This design was run with modified .lib files in place of the original ASAP7 PDK's. Gate delays, capacitances and power were changed (see the excerpt below), so these are not the results of the original ASAP7. The PDK's .lef, .gds and wire RC files are unchanged.

`src/rtl/fir_pkg.sv`:
```
// Shared types and constants for fir_mac_filter: FSM state encoding, the default
// 5-tap coefficient set, and the clamp helper used when FIR_SATURATE_EN is defined.
package fir_pkg;

    typedef enum logic [1:0] {
        IDLE   = 2'd0,
        MAC    = 2'd1,
        OUT_LD = 2'd2,
        HOLD   = 2'd3
    } fir_state_t;

    localparam int DEF_TAPS = 5;
    localparam int DEF_COEF [DEF_TAPS] = '{5, 31, -7, 31, 5};

    // Working width of the clamp helper; the accumulator must not exceed it.
    localparam int SAT_W = 64;

    function automatic logic signed [SAT_W-1:0] fir_sat(
        input logic signed [SAT_W-1:0] v,
        input int                      w
    );
        logic signed [SAT_W-1:0] hi;
        logic signed [SAT_W-1:0] lo;
        hi = (64'sd1 <<< (w - 1)) - 64'sd1;
        lo = -(64'sd1 <<< (w - 1));
        if (v > hi) begin
            return hi;
        end
        if (v < lo) begin
            return lo;
        end
        return v;
    endfunction

endpackage

```
`src/rtl/fir_mac.sv`:
```
// Registered signed multiply-accumulate. Synchronous clear has priority over enable;
// the product is sign-extended into the accumulator at full precision.
module fir_mac #(
    parameter int DATA_W = 16,
    parameter int COEF_W = 6,
    parameter int ACC_W  = 25
) (
    input  logic                     clk,
    input  logic                     reset,
    input  logic                     clr_i,
    input  logic                     en_i,
    input  logic signed [DATA_W-1:0] a_i,
    input  logic signed [COEF_W-1:0] b_i,
    output logic signed [ACC_W-1:0]  acc_o
);

    localparam int PROD_W = DATA_W + COEF_W;

    logic signed [PROD_W-1:0] prod;
    logic signed [ACC_W-1:0]  acc_q;
    logic signed [ACC_W-1:0]  acc_d;

    assign prod = PROD_W'(a_i) * PROD_W'(b_i);

    // NOTE: every variable driven from always_comb gets a default first, so no latch can form.
    always_comb begin
        acc_d = acc_q;
        if (clr_i) begin
            acc_d = '0;
        end else if (en_i) begin
            acc_d = acc_q + ACC_W'(prod);
        end
    end

    // NOTE: sequential state is only ever updated with non-blocking assignments.
    always_ff @(posedge clk or posedge reset) begin
        if (reset) begin
            acc_q <= '0;
        end else begin
            acc_q <= acc_d;
        end
    end

    assign acc_o = acc_q;

endmodule

```
`src/rtl/fir_mac_filter.sv`:
```
// Time-multiplexed FIR: one MAC walks all taps per accepted sample, valid/ready on both sides.
// Optional build macro FIR_SATURATE_EN clamps the scaled output instead of wrapping it.
module fir_mac_filter
    import fir_pkg::*;
#(
    parameter int DATA_W    = 16,
    parameter int COEF_W    = 6,
    parameter int TAPS      = 5,
    parameter int OUT_SHIFT = 0,
    parameter int ACC_W     = DATA_W + COEF_W + $clog2(TAPS)
) (
    input  logic                      clk,
    input  logic                      reset,
    input  logic                      in_valid,
    output logic                      in_ready,
    input  logic signed [DATA_W-1:0]  in_data,
    output logic                      out_valid,
    input  logic                      out_ready,
    output logic signed [DATA_W-1:0]  out_data,
    input  logic                      coef_we,
    input  logic [$clog2(TAPS)-1:0]   coef_addr,
    input  logic signed [COEF_W-1:0]  coef_data,
    output logic                      busy
);

    localparam int IDX_W = $clog2(TAPS);

    fir_state_t state_q;
    fir_state_t state_d;
    logic [IDX_W-1:0] idx_q;
    logic [IDX_W-1:0] idx_d;

    logic signed [DATA_W-1:0] x_q [TAPS];
    logic signed [COEF_W-1:0] c_q [TAPS];
    logic signed [DATA_W-1:0] out_data_q;

    logic                     accept;
    logic                     coef_wr;
    logic                     last_tap;
    logic                     mac_en;
    logic signed [ACC_W-1:0]  acc;
    logic signed [ACC_W-1:0]  acc_shifted;
    logic signed [DATA_W-1:0] scaled;

    function automatic logic signed [COEF_W-1:0] coef_default(input int k);
        if (TAPS == DEF_TAPS) begin
            return COEF_W'(DEF_COEF[k]);
        end
        return (k == 0) ? COEF_W'(1) : '0;
    endfunction

    assign accept   = (state_q == IDLE) && in_valid;
    assign coef_wr  = (state_q == IDLE) && coef_we && (int'(coef_addr) < TAPS);
    assign last_tap = (int'(idx_q) == TAPS - 1);

    always_ff @(posedge clk or posedge reset) begin
        if (reset) begin
            state_q <= IDLE;
            idx_q   <= '0;
        end else begin
            state_q <= state_d;
            idx_q   <= idx_d;
        end
    end

    always_comb begin
        state_d = state_q;
        idx_d   = idx_q;
        case (state_q)
            IDLE: begin
                if (in_valid) begin
                    state_d = MAC;
                    idx_d   = '0;
                end
            end
            MAC: begin
                idx_d = idx_q + IDX_W'(1);
                if (last_tap) begin
                    state_d = OUT_LD;
                end
            end
            OUT_LD: state_d = HOLD;
            HOLD: begin
                if (out_ready) begin
                    state_d = IDLE;
                end
            end
            default: state_d = IDLE;
        endcase
    end

    always_comb begin
        in_ready  = 1'b0;
        busy      = 1'b1;
        out_valid = 1'b0;
        mac_en    = 1'b0;
        case (state_q)
            IDLE: begin
                in_ready = 1'b1;
                busy     = 1'b0;
            end
            MAC:     mac_en    = 1'b1;
            HOLD:    out_valid = 1'b1;
            default: ;
        endcase
    end

    // NOTE: the coefficient bank and delay line are reset explicitly; a reset must restore defaults.
    always_ff @(posedge clk or posedge reset) begin
        if (reset) begin
            for (int k = 0; k < TAPS; k++) begin
                x_q[k] <= '0;
                c_q[k] <= coef_default(k);
            end
            out_data_q <= '0;
        end else begin
            // The write lands on the accepting edge, so that sample already sees it.
            if (coef_wr) begin
                c_q[coef_addr] <= coef_data;
            end
            if (accept) begin
                x_q[0] <= in_data;
                for (int k = 1; k < TAPS; k++) begin
                    x_q[k] <= x_q[k-1];
                end
            end
            if (state_q == OUT_LD) begin
                out_data_q <= scaled;
            end
        end
    end

    fir_mac #(
        .DATA_W (DATA_W),
        .COEF_W (COEF_W),
        .ACC_W  (ACC_W)
    ) u_mac (
        .clk   (clk),
        .reset (reset),
        .clr_i (accept),
        .en_i  (mac_en),
        .a_i   (x_q[idx_q]),
        .b_i   (c_q[idx_q]),
        .acc_o (acc)
    );

    assign acc_shifted = acc >>> OUT_SHIFT;

`ifdef FIR_SATURATE_EN
    assign scaled = DATA_W'(fir_sat(SAT_W'(acc_shifted), DATA_W));
`else
    assign scaled = DATA_W'(acc_shifted);
`endif

    assign out_data = out_data_q;

endmodule

```
`config.mk`:
```
export PLATFORM = asap7
export DESIGN_NAME = fir_mac_filter
export DESIGN_NICKNAME = d
export VERILOG_FILES = /design/src/rtl/fir_pkg.sv /design/src/rtl/fir_mac.sv /design/src/rtl/fir_mac_filter.sv
export SDC_FILE = /design/constraint.sdc
export NUM_CORES = 1
export LEC_CHECK = 0
export BUFFER_PORTS_ARGS = -buffer_cell BUFx2_ASAP7_75t_R
export CORE_MARGIN = 1
export CORE_UTILIZATION = 30
export CORNER = TC
export DETAILED_ROUTE_END_ITERATION = 6
export REMOVE_ABC_BUFFERS = 1
export SLEW_MARGIN = 10
export SYNTH_ARGS = -nofsm -noshare
export SYNTH_HDL_FRONTEND = slang
export SYNTH_SLANG_ARGS = --single-unit
export TC_NLDM_LIB_FILES = /design/modified/asap7sc7p5t_AO_RVT_TT_nldm_211120.lib /design/modified/asap7sc7p5t_INVBUF_RVT_TT_nldm_220122.lib /design/modified/asap7sc7p5t_OA_RVT_TT_nldm_211120.lib /design/modified/asap7sc7p5t_SIMPLE_RVT_TT_nldm_211120.lib /design/modified/asap7sc7p5t_SEQ_RVT_TT_nldm_220123.lib
```
`constraint.sdc`:
```
# times in ps, capacitances in fF
create_clock -name clk -period 930 [get_ports clk]
set_clock_uncertainty 20 [all_clocks]
set_input_delay 93 -clock clk [delete_from_list [all_inputs] [get_ports clk]]
set_output_delay 93 -clock clk [all_outputs]
set_load 10 [all_outputs]
```
`asap7_excerpts/config.mk`:
```
# From asap7/config.mk (excerpt)
# The design's config.mk overrides what is set with ?=.
export DONT_USE_CELLS          = *x1p*_ASAP7* *xp*_ASAP7*
export DONT_USE_CELLS          += SDF* ICG*
export IO_PLACER_H             ?= M4
export IO_PLACER_V             ?= M5
export MIN_ROUTING_LAYER       ?= M2
export MIN_CLK_ROUTING_LAYER   ?= M4
export MAX_ROUTING_LAYER       ?= M7
```
`asap7_excerpts/tech.lef`:
```
# From asap7/lef/asap7_tech_1x_201209.lef (excerpt)
LAYER M1
  TYPE ROUTING ;
  DIRECTION VERTICAL ;
  PITCH 0.036 ;
  WIDTH 0.018 ;
END M1
LAYER M2
  TYPE ROUTING ;
  DIRECTION HORIZONTAL ;
  WIDTH 0.018 ;
  PITCH 0.045 0.036 ;
END M2
LAYER M3
  TYPE ROUTING ;
  DIRECTION VERTICAL ;
  PITCH 0.036 ;
  WIDTH 0.018 ;
END M3
LAYER M4
  TYPE ROUTING ;
  DIRECTION HORIZONTAL ;
  PITCH 0.048 ;
  WIDTH 0.024 ;
END M4
LAYER M5
  TYPE ROUTING ;
  DIRECTION VERTICAL ;
  PITCH 0.048 ;
  WIDTH 0.024 ;
END M5
LAYER M6
  TYPE ROUTING ;
  DIRECTION HORIZONTAL ;
  PITCH 0.064 ;
  WIDTH 0.032 ;
END M6
LAYER M7
  TYPE ROUTING ;
  DIRECTION VERTICAL ;
  PITCH 0.064 ;
  WIDTH 0.032 ;
  TYPE ROUTING ;
  DIRECTION VERTICAL ;
END M7
# From asap7/lef/asap7sc7p5t_28_R_1x_220121a.lef (excerpt)
SITE asap7sc7p5t
  CLASS CORE ;
  SIZE 0.054 BY 0.270 ;
END asap7sc7p5t
```
`asap7_excerpts/setRC.tcl`:
```
# From asap7/setRC.tcl (excerpt)
# kohm/um and fF/um, for estimates until the routed wires are extracted.
set_layer_rc -layer M2 -resistance 4.62311E-02 -capacitance 1.84542E-01
set_layer_rc -layer M3 -resistance 3.63251E-02 -capacitance 1.53955E-01
set_layer_rc -layer M4 -resistance 2.03083E-02 -capacitance 1.89434E-01
set_layer_rc -layer M5 -resistance 1.93005E-02 -capacitance 1.71593E-01
set_layer_rc -layer M6 -resistance 1.18619E-02 -capacitance 1.76146E-01
set_layer_rc -layer M7 -resistance 1.25311E-02 -capacitance 1.47030E-01
set_wire_rc -signal -resistance 3.23151E-02 -capacitance 1.73323E-01
set_wire_rc -clock -resistance 5.13971E-02 -capacitance 1.44549E-01
```
`asap7_excerpts/modified/cells.lib`:
```
/* modified .lib: these are not the original PDK's values */
/* An excerpt, not the whole library; the values are the modified ones that the flow read. It holds,
   for a selection of cell families, the type with the most instances after synthesis. Some cells of
   the worst setup path after layout are included. Delay tables are given for some arcs of that
   path, cut to the rows and columns near its slews and loads. Where several tables fit an arc's
   edges, the slowest sets its delay; tables that set no delay on this path are left out. The other
   tables are samples, cut to their first index points. All files have the units and conditions of
   the first. Other cells, attributes and tables are omitted. */
/* /design/modified/asap7sc7p5t_AO_RVT_TT_nldm_211120.lib (modified) */
library (asap7sc7p5t_AO_RVT_TT_nldm_211120) {
  delay_model : table_lookup;
  capacitive_load_unit (1,ff);
  leakage_power_unit : "1pW";
  time_unit : "1ps";
  voltage_unit : "1V";
  nom_voltage : 0.7;
  lu_table_template (delay_template_7x7_x1) {
    variable_1 : input_net_transition;
    variable_2 : total_output_net_capacitance;
  }
  cell (AO21x1_ASAP7_75t_R) {
    area : 0.08748;
    leakage_power () {
      value : 156.52;
    }
    pin (Y) {
      direction : output;
      function : "(A1 * A2) + (B)";
      timing () {
        related_pin : "A1";
        timing_sense : positive_unate;
        timing_type : combinational;
        cell_rise (delay_template_7x7_x1) {
          index_1 ("5, 10");
          index_2 ("1.44, 2.88, 5.76");
          values ( \
            "20.5341, 26.6561, 38.3866", \
            "21.6731, 27.7894, 39.5358" \
          );
        }
      }
    }
    pin (A1) {
      direction : input;
      capacitance : 0.522663;
      rise_capacitance : 0.522663;
      fall_capacitance : 0.51463;
    }
    pin (A2) {
      direction : input;
      capacitance : 0.535819;
      rise_capacitance : 0.535819;
      fall_capacitance : 0.535433;
    }
    pin (B) {
      direction : input;
      capacitance : 0.536493;
      rise_capacitance : 0.530639;
      fall_capacitance : 0.536493;
    }
  }
}
/* /design/modified/asap7sc7p5t_INVBUF_RVT_TT_nldm_220122.lib (modified) */
library (asap7sc7p5t_INVBUF_RVT_TT_nldm_211120) {
  lu_table_template (delay_template_7x7_x1) {
    variable_1 : input_net_transition;
    variable_2 : total_output_net_capacitance;
  }
  cell (BUFx2_ASAP7_75t_R) {
    area : 0.0729;
    leakage_power () {
      value : 203.275;
    }
    pin (Y) {
      direction : output;
      function : "A";
    }
    pin (A) {
      direction : input;
      capacitance : 0.400709;
      rise_capacitance : 0.400709;
      fall_capacitance : 0.400672;
    }
  }
  cell (BUFx3_ASAP7_75t_R) {
    area : 0.08748;
    pin (Y) {
      direction : output;
      function : "A";
      timing () {
        related_pin : "A";
        timing_sense : positive_unate;
        timing_type : combinational;
        cell_rise (delay_template_7x7_x1) {
          index_1 ("20, 40");
          index_2 ("5.76, 11.52");
          values ( \
            "28.8483, 37.1945", \
            "34.5926, 43.044" \
          );
        }
      }
    }
    pin (A) {
      direction : input;
      capacitance : 0.472193;
      rise_capacitance : 0.472193;
      fall_capacitance : 0.472174;
    }
  }
  cell (INVx1_ASAP7_75t_R) {
    area : 0.04374;
    leakage_power () {
      value : 76.2266;
    }
    pin (Y) {
      direction : output;
      function : "!A";
      timing () {
        related_pin : "A";
        timing_sense : negative_unate;
        timing_type : combinational;
        cell_rise (delay_template_7x7_x1) {
          index_1 ("20, 40, 80, 160");
          index_2 ("1.44, 2.88");
          values ( \
            "15.574, 21.5879", \
            "21.1126, 28.8008", \
            "28.6858, 39.5155", \
            "39.0708, 54.1222" \
          );
        }
      }
    }
    pin (A) {
      direction : input;
      capacitance : 0.619928;
      rise_capacitance : 0.619928;
      fall_capacitance : 0.619647;
    }
  }
}
/* /design/modified/asap7sc7p5t_OA_RVT_TT_nldm_211120.lib (modified) */
library (asap7sc7p5t_OA_RVT_TT_nldm_211120) {
  lu_table_template (delay_template_7x7_x1) {
    variable_1 : input_net_transition;
    variable_2 : total_output_net_capacitance;
  }
  power_lut_template (power_template_7x7_x1) {
    variable_1 : input_transition_time;
    variable_2 : total_output_net_capacitance;
  }
  cell (OA21x2_ASAP7_75t_R) {
    area : 0.10206;
    leakage_power () {
      value : 197.382;
    }
    pin (Y) {
      direction : output;
      function : "(A1 * B) + (A2 * B)";
      timing () {
        related_pin : "A1";
        timing_sense : positive_unate;
        timing_type : combinational;
        cell_rise (delay_template_7x7_x1) {
          index_1 ("5, 10, 20");
          index_2 ("1.44, 2.88");
          values ( \
            "21.8763, 25.7012", \
            "23.4537, 27.276", \
            "26.8869, 30.6512" \
          );
        }
      }
      internal_power () {
        related_pin : "B";
        when : "(!A1 * A2)";
        rise_power (power_template_7x7_x1) {
          index_1 ("5, 10, 20");
          index_2 ("1.44, 2.88");
          values ( \
            "0.216256, 0.226707", \
            "0.211646, 0.221781", \
            "0.206436, 0.211128" \
          );
        }
      }
    }
    pin (A1) {
      direction : input;
      capacitance : 0.416013;
      rise_capacitance : 0.410359;
      fall_capacitance : 0.416013;
    }
    pin (A2) {
      direction : input;
      capacitance : 0.438668;
      rise_capacitance : 0.437943;
      fall_capacitance : 0.438668;
    }
    pin (B) {
      direction : input;
      capacitance : 0.42949;
      rise_capacitance : 0.42949;
      fall_capacitance : 0.423833;
    }
  }
}
/* /design/modified/asap7sc7p5t_SIMPLE_RVT_TT_nldm_211120.lib (modified) */
library (asap7sc7p5t_SIMPLE_RVT_TT_nldm_211120) {
  lu_table_template (delay_template_7x7_x1) {
    variable_1 : input_net_transition;
    variable_2 : total_output_net_capacitance;
  }
  power_lut_template (power_template_7x7_x1) {
    variable_1 : input_transition_time;
    variable_2 : total_output_net_capacitance;
  }
  cell (AND2x2_ASAP7_75t_R) {
    area : 0.08748;
    leakage_power () {
      value : 214.194;
    }
    pin (Y) {
      direction : output;
      function : "(A * B)";
      timing () {
        related_pin : "A";
        timing_sense : positive_unate;
        timing_type : combinational;
        cell_rise (delay_template_7x7_x1) {
          index_1 ("5, 10, 20");
          index_2 ("1.44, 2.88, 5.76");
          values ( \
            "16.6784, 19.7538, 25.0972", \
            "17.718, 20.7842, 26.1481", \
            "19.6994, 22.7604, 28.1106" \
          );
        }
      }
    }
    pin (A) {
      direction : input;
      capacitance : 0.396327;
      rise_capacitance : 0.396327;
      fall_capacitance : 0.385484;
    }
    pin (B) {
      direction : input;
      capacitance : 0.431584;
      rise_capacitance : 0.43134;
      fall_capacitance : 0.431584;
    }
  }
  cell (FAx1_ASAP7_75t_R) {
    area : 0.20412;
    leakage_power () {
      value : 210.067;
    }
    pin (CON) {
      direction : output;
      function : "(!A * !B) + (!A * !CI) + (!B * !CI)";
    }
    pin (SN) {
      direction : output;
      function : "(A * B * !CI) + (A * !B * CI) + (!A * B * CI) + (!A * !B * !CI)";
    }
    pin (A) {
      direction : input;
      capacitance : 1.40676;
      rise_capacitance : 1.40393;
      fall_capacitance : 1.40676;
    }
    pin (B) {
      direction : input;
      capacitance : 1.53747;
      rise_capacitance : 1.53681;
      fall_capacitance : 1.53747;
    }
    pin (CI) {
      direction : input;
      capacitance : 1.15073;
      rise_capacitance : 1.14907;
      fall_capacitance : 1.15073;
    }
  }
  cell (MAJx2_ASAP7_75t_R) {
    area : 0.13122;
    pin (Y) {
      direction : output;
      function : "(A * B) + (A * C) + (B * C)";
      timing () {
        related_pin : "C";
        timing_sense : positive_unate;
        timing_type : combinational;
        when : "(!A * B)";
        cell_fall (delay_template_7x7_x1) {
          index_1 ("10, 20");
          index_2 ("1.44, 2.88");
          values ( \
            "30.1638, 33.8973", \
            "33.1864, 36.9208" \
          );
        }
      }
    }
    pin (A) {
      direction : input;
      capacitance : 0.460166;
      rise_capacitance : 0.459886;
      fall_capacitance : 0.460166;
    }
    pin (B) {
      direction : input;
      capacitance : 0.868337;
      rise_capacitance : 0.861453;
      fall_capacitance : 0.868337;
    }
    pin (C) {
      direction : input;
      capacitance : 0.738438;
      rise_capacitance : 0.738438;
      fall_capacitance : 0.737797;
    }
  }
  cell (NAND2x1_ASAP7_75t_R) {
    area : 0.08748;
    leakage_power () {
      value : 182.471;
    }
    pin (Y) {
      direction : output;
      function : "(!A) + (!B)";
      timing () {
        related_pin : "A";
        timing_sense : negative_unate;
        timing_type : combinational;
        cell_rise (delay_template_7x7_x1) {
          index_1 ("40, 80");
          index_2 ("0.72, 1.44, 2.88");
          values ( \
            "14.0788, 16.7114, 21.2158", \
            "19.2662, 22.9993, 29.0084" \
          );
        }
      }
      internal_power () {
        related_pin : "B";
        rise_power (power_template_7x7_x1) {
          index_1 ("5, 10");
          index_2 ("0.72, 1.44");
          values ( \
            "0.25788, 0.268139", \
            "0.247735, 0.255772" \
          );
        }
      }
    }
    pin (A) {
      direction : input;
      capacitance : 0.910968;
      rise_capacitance : 0.910968;
      fall_capacitance : 0.877653;
    }
    pin (B) {
      direction : input;
      capacitance : 0.911105;
      rise_capacitance : 0.909736;
      fall_capacitance : 0.911105;
    }
  }
  cell (NOR2x1_ASAP7_75t_R) {
    area : 0.08748;
    leakage_power () {
      value : 77.139;
    }
    pin (Y) {
      direction : output;
      function : "(!A * !B)";
      timing () {
        related_pin : "A";
        timing_sense : negative_unate;
        timing_type : combinational;
        cell_rise (delay_template_7x7_x1) {
          index_1 ("5, 10");
          index_2 ("0.72, 1.44");
          values ( \
            "8.54645, 11.13", \
            "9.93105, 12.535" \
          );
        }
      }
    }
    pin (A) {
      direction : input;
      capacitance : 1.02139;
      rise_capacitance : 0.983018;
      fall_capacitance : 1.02139;
    }
    pin (B) {
      direction : input;
      capacitance : 1.03752;
      rise_capacitance : 1.03752;
      fall_capacitance : 1.035;
    }
  }
  cell (OR2x2_ASAP7_75t_R) {
    area : 0.08748;
    leakage_power () {
      value : 244.803;
    }
    pin (Y) {
      direction : output;
      function : "(A) + (B)";
      timing () {
        related_pin : "A";
        timing_sense : positive_unate;
        timing_type : combinational;
        cell_rise (delay_template_7x7_x1) {
          index_1 ("5, 10");
          index_2 ("1.44, 2.88, 5.76");
          values ( \
            "16.4473, 19.4463, 24.8112", \
            "18.0155, 21.0287, 26.3961" \
          );
        }
      }
    }
    pin (A) {
      direction : input;
      capacitance : 0.380038;
      rise_capacitance : 0.371594;
      fall_capacitance : 0.380038;
    }
    pin (B) {
      direction : input;
      capacitance : 0.390573;
      rise_capacitance : 0.390573;
      fall_capacitance : 0.389669;
    }
  }
  cell (TIEHIx1_ASAP7_75t_R) {
    area : 0.04374;
    leakage_power () {
      value : 0.911906;
    }
    pin (H) {
      direction : output;
      function : "1";
    }
  }
  cell (XNOR2x2_ASAP7_75t_R) {
    area : 0.16038;
    leakage_power () {
      value : 236.537;
    }
    pin (Y) {
      direction : output;
      function : "(A * B) + (!A * !B)";
      timing () {
        related_pin : "A";
        timing_sense : negative_unate;
        timing_type : combinational;
        when : "!B";
        cell_rise (delay_template_7x7_x1) {
          index_1 ("5, 10, 20");
          index_2 ("1.44, 2.88");
          values ( \
            "16.4922, 18.3835", \
            "17.2573, 19.1436", \
            "18.7016, 20.5858" \
          );
        }
      }
    }
    pin (A) {
      direction : input;
      capacitance : 0.710038;
      rise_capacitance : 0.706927;
      fall_capacitance : 0.710038;
    }
    pin (B) {
      direction : input;
      capacitance : 0.686454;
      rise_capacitance : 0.686454;
      fall_capacitance : 0.610112;
    }
  }
}
/* /design/modified/asap7sc7p5t_SEQ_RVT_TT_nldm_220123.lib (modified) */
library (asap7sc7p5t_SEQ_RVT_TT_nldm_220123) {
  lu_table_template (delay_template_7x7) {
    variable_1 : input_net_transition;
    variable_2 : total_output_net_capacitance;
  }
  power_lut_template (passive_power_template_7x1) {
    variable_1 : input_transition_time;
  }
  cell (DFFASRHQNx1_ASAP7_75t_R) {
    area : 0.37908;
    leakage_power () {
      value : 372.236;
    }
    pin (QN) {
      direction : output;
      function : "IQN";
      timing () {
        related_pin : "CLK";
        timing_sense : non_unate;
        timing_type : rising_edge;
        cell_fall (delay_template_7x7) {
          index_1 ("10, 20, 40");
          index_2 ("5.76, 11.52, 23.04");
          values ( \
            "49.4247, 62.3964, 85.6602", \
            "51.4426, 64.4154, 87.6798", \
            "54.8456, 67.8276, 91.074" \
          );
        }
      }
    }
    pin (CLK) {
      direction : input;
      capacitance : 0.41198;
      rise_capacitance : 0.41198;
      fall_capacitance : 0.410375;
      internal_power () {
        when : "(!D * !RESETN * !SETN * !QN)";
        rise_power (passive_power_template_7x1) {
          index_1 ("5, 10");
          values ( \
            "0.283035, 0.279954" \
          );
        }
      }
    }
    pin (D) {
      direction : input;
      capacitance : 0.499894;
      rise_capacitance : 0.499894;
      fall_capacitance : 0.497292;
    }
    pin (RESETN) {
      direction : input;
      capacitance : 0.658413;
      rise_capacitance : 0.658413;
      fall_capacitance : 0.656218;
    }
    pin (SETN) {
      direction : input;
      capacitance : 0.960711;
      rise_capacitance : 0.958744;
      fall_capacitance : 0.960711;
    }
    ff (IQN,IQNN) {
      clear : "!SETN";
      clocked_on : "CLK";
      next_state : "!D";
      preset : "!RESETN";
    }
  }
}
```
Results with the modified .lib:
# Use of the excerpt's cells after synthesis
[synth_cells_by_type]
columns = ["lib_cell", "count", "area_um2"]
rows = [
  ["NAND2x1", 192, 16.796],
  ["BUFx2", 187, 13.632],
  ["DFFASRHQNx1", 147, 55.725],
  ["OA21x2", 137, 13.982],
  ["INVx1", 134, 5.861],
  ["AND2x2", 62, 5.424],
  ["FAx1", 55, 11.227],
  ["AO21x1", 43, 3.762],
  ["XNOR2x2", 37, 5.934],
  ["NOR2x1", 24, 2.100],
  ["OR2x2", 24, 2.100],
  ["MAJx2", 19, 2.493],
  ["BUFx3", 3, 0.262],
  ["TIEHIx1", 1, 0.044],
  ["other types (26)", 164, 20.441],
  ["total", 1229, 159.782],
]

# Cell delays on the worst setup path of the routed design
# Extracted parasitics: loads include the wires, and delays are computed at the effective capacitance, not at the whole load.
[layout_path_start]
path_type = "register to register"
launch_clock_arrival_ps = 76.4
[layout_path_arcs]
columns = ["lib_cell", "arc", "edges", "input_wire_delay_ps", "in_slew_ps", "output_load_fF", "arc_delay_ps"]
rows = [
  ["DFFASRHQNx1", "CLK->QN", "rise->fall", 0.0, 14.2, 10.38, 60.1],
  ["INVx1", "A->Y", "fall->rise", 0.7, 55.1, 1.71, 25.6],
  ["BUFx3", "A->Y", "rise->rise", 0.1, 29.8, 9.20, 35.8],
  ["AO211x2", "C->Y", "rise->rise", 1.6, 35.7, 0.57, 29.5],
  ["AO21x1", "A1->Y", "rise->rise", 0.0, 9.8, 3.95, 31.9],
  ["NAND2x1", "B->Y", "rise->fall", 0.5, 40.6, 8.56, 25.6],
  ["NAND2x1", "A->Y", "fall->rise", 1.7, 42.6, 1.28, 16.5],
  ["FAx1", "CI->SN", "rise->fall", 0.1, 16.7, 1.58, 59.2],
  ["FAx1", "B->SN", "fall->fall", 0.1, 53.9, 1.38, 67.1],
  ["FAx1", "CI->CON", "fall->rise", 0.1, 48.4, 1.61, 41.3],
  ["FAx1", "CON->SN", "rise->fall", 0.0, 56.0, 1.48, 27.6],
  ["FAx1", "A->CON", "fall->rise", 0.1, 51.7, 1.76, 42.2],
  ["FAx1", "CON->SN", "rise->fall", 0.0, 56.8, 1.16, 25.2],
  ["INVx1", "A->Y", "fall->rise", 0.1, 41.7, 2.54, 27.3],
  ["FAx1", "B->CON", "rise->fall", 0.2, 32.9, 1.82, 32.6],
  ["MAJx2", "B->Y", "fall->fall", 0.2, 49.7, 0.90, 42.3],
  ["MAJx2", "C->Y", "fall->fall", 0.1, 11.6, 1.72, 31.3],
  ["MAJx2", "C->Y", "fall->fall", 0.1, 15.3, 0.90, 30.4],
  ["MAJx2", "C->Y", "fall->fall", 0.1, 12.4, 1.57, 31.2],
  ["MAJx2", "C->Y", "fall->fall", 0.1, 14.6, 0.81, 29.9],
  ["MAJx2", "C->Y", "fall->fall", 0.1, 12.3, 1.61, 31.3],
  ["MAJx2", "C->Y", "fall->fall", 0.1, 14.8, 0.90, 30.2],
  ["MAJx2", "C->Y", "fall->fall", 0.1, 12.5, 0.80, 29.3],
  ["XNOR2x2", "A->Y", "fall->rise", 0.1, 12.2, 0.60, 16.5],
  ["AO21x1", "A2->Y", "rise->rise", 0.0, 5.0, 0.60, 16.6],
]
[layout_capture]
arrival_ps = 919.1
required_ps = 972.5
path_slack_ps = 53.4

Results with the modified .lib:
==> results.txt <==
top_reg_cell synth: DFFASRHQNx1
arrival time at the worst endpoint: 919 ps
Starting Density: 0.3027
Inst Count DP: 1413
hold path endpoint: state_q[1]
synthesized area: 159.8 um2
critical path startpoint category: register
syn avg cell area: 0.1300 um2
Post-Syn Instances: 1229
reg2reg setup slack: 53 ps
hold path cells: 2
final period utilization: 0.9426
fill cell count: 2403
Min-Delay Path Class: input port to register
worst r2r src: idx_q[1]
Worst setup EP type: register
fmax: 1141 MHz
TritonCTS clock tree: built
CTS Buf Count: 17
CTS H-tree depth: 4
Final Hold Viols: 0
IO buf count: 48
sequential share of the synthesized area: 0.3488
Die Y: 25.08 um
first-pass GRT wire length: 4.647 mm
commonest non-fill, non-tap cell in the layout: NAND2x1
share of post-route cells with drive strength above 1: 0.3463
max-cap violations: 0
vias in the first global route: 8905
Max-slew headroom: 0.2677
Worst-Margin Slew: 234.3 ps
status: finished clean
FFs w/ async S/R, synth: 1.000
post-route insts no fill: 1452
Layout Nets: 1354
ANT cells: 0
r2r worst-path depth: 22
vias per inst: 6.679
postcts setup bufs: 0
Routed Antenna Nets: 0
Avg WL per Cell: 1.968 um
global route overflow: 0
Resized Gates After CTS: 0
# hold bufs at CTS: 0
area delta synth->final: 6.798%
FP Rows: 85
post-place instance area: 161.4 um2
gr usage total: 0.05778
Worst Slack Setup Final: 53.39 ps
DRC errors left: 0
Reg-to-Reg End: u_mac.acc_o[14]
register bit total from synthesis: 147
Clock Path Buffers: 2
total wire length: 2.857 mm
finished layout cell area: 170.6 um2
Initial DRC Count: 207
Die ar.: 628.9 um2
RSZ-0062 raised after global routing: false
CP Max Fanout: 14
Req. time, crit path: 973 ps
Hold Path Origin: out_ready
Core Area: 527.9 um2
RePlAce Congestion: 0.5516
drt first pass iters: 4
final count of pins violating max slew: 0
Die Span X: 25.08 um
dpl ws: 27.37 ps
Root Buffer Master: BUFx8
Syn. warnings: 1
detailed placer's ending HPWL: 2.063 mm
largest net degree at the start of global routing: 94
most frequent cells in the layout: NAND2x1 (192), DFFASRHQNx1 (147), TIEHIx1 (147)
TritonCTS Sinks: 147
Ports: 49
crit path time final: 876.6 ps
Via Count: 9698
clock slew at reported path FFs: 14 ps
Cell variety after synth: 40
Setup CP Type: register to register
final setup fails: 0
worst-skew pair later-pin latency: 79 ps
[metal layers]
metal	routed length, um	GRT usage
M7	0	0
M6	0	0
M5	60	0.01324
M4	199	0.01582
M3	1386	0.1115
M2	1210	0.1421
[worst max-delay path by stage]
stage	startpoint	cells after the start	slack, ps	endpoint
3_3_place_gp	idx_q[0]	24	40	u_mac.acc_o[14]
4_1_cts	idx_q[1]	23	22	u_mac.acc_o[14]
6_report	idx_q[1]	22	53	u_mac.acc_o[14]
5_1_grt	idx_q[1]	22	12	u_mac.acc_o[14]
3_5_place_dp	idx_q[1]	23	27	u_mac.acc_o[14]
2_1_floorplan	idx_q[0]	23	-11	u_mac.acc_o[14]
[cells by family after synthesis]
family | share of synthesized area
other | 0.0002737
AO/OA/AOI/OAI | 0.1788
flip-flops | 0.3488
adder cells (fa/ha/maj) | 0.08587
AND/OR/NAND/NOR | 0.1966
XOR/XNOR | 0.05931
buffers and inverters | 0.1304
[final cells by class]
class	instances	area (um2)	area share
flip-flops and latches	147	55.72	0.3266
well taps	170	4.957	0.02905
inverters	135	6.051	0.03546
multi-input cells	752	83.18	0.4874
tie cells	147	6.430	0.03768
repair buffers	69	6.153	0.03606
clock buffers	21	6.386	0.03742
clock inverters	11	1.764	0.01034
[Yosys cell counts (4+ instances only)]
cell | instances | area [um2]
AND2x2 | 62 | 5.424
AND3x1 | 12 | 1.050
AO211x2 | 4 | 0.9331
AO21x1 | 43 | 3.762
AO22x1 | 5 | 0.6561
AO32x1 | 5 | 0.5832
AOI21x1 | 12 | 1.400
BUFx2 | 187 | 13.63
DFFASRHQNx1 | 147 | 55.72
FAx1 | 55 | 11.23
INVx1 | 134 | 5.861
MAJx2 | 19 | 2.493
NAND2x1 | 192 | 16.80
NOR2x1 | 24 | 2.100
OA211x2 | 33 | 3.849
OA21x2 | 137 | 13.98
OAI21x1 | 15 | 1.750
OR2x2 | 24 | 2.100
OR3x1 | 24 | 2.100
OR4x1 | 7 | 0.7144
OR5x1 | 6 | 0.6998
XNOR2x2 | 37 | 5.934
XOR2x2 | 21 | 3.368
[critical path, stage by stage, from the launching register on]
cell and delay [ps]:
DFFASRHQNx1 60, INVx1 26, BUFx3 36, AO211x2 30
AO21x1 32, NAND2x1 26, NAND2x1 16, FAx1 59
FAx1 67, FAx1 69, FAx1 67, INVx1 27
FAx1 33, MAJx2 42, MAJx2 31, MAJx2 30
MAJx2 31, MAJx2 30, MAJx2 31, MAJx2 30
MAJx2 29, XNOR2x2 16, AO21x1 17
[sequential cells by signal (all words and copies together), names as in the netlist]
signal / flops
c_q: 30
out_data: 16
u_mac.acc_o: 16
x_q: 80
idx_q: 3
state_q: 2
[through the flow]
step / TNS [ps] / utilization / hold WS, ps
finish: 0 / 0.3232 / 18.05
global route: 0 / 0.3232 / 14.06
CTS: 0 / 0.3212 / 15.44
detailed placement: 0 / 0.3057 / 19.88
global placement: 0 / 0.3057 / 19.07
floorplan: -10.64 / - / 17.00
Power is not shown: default switching activity piles up to over one toggle a cycle in this logic, so the estimate is an artifact.
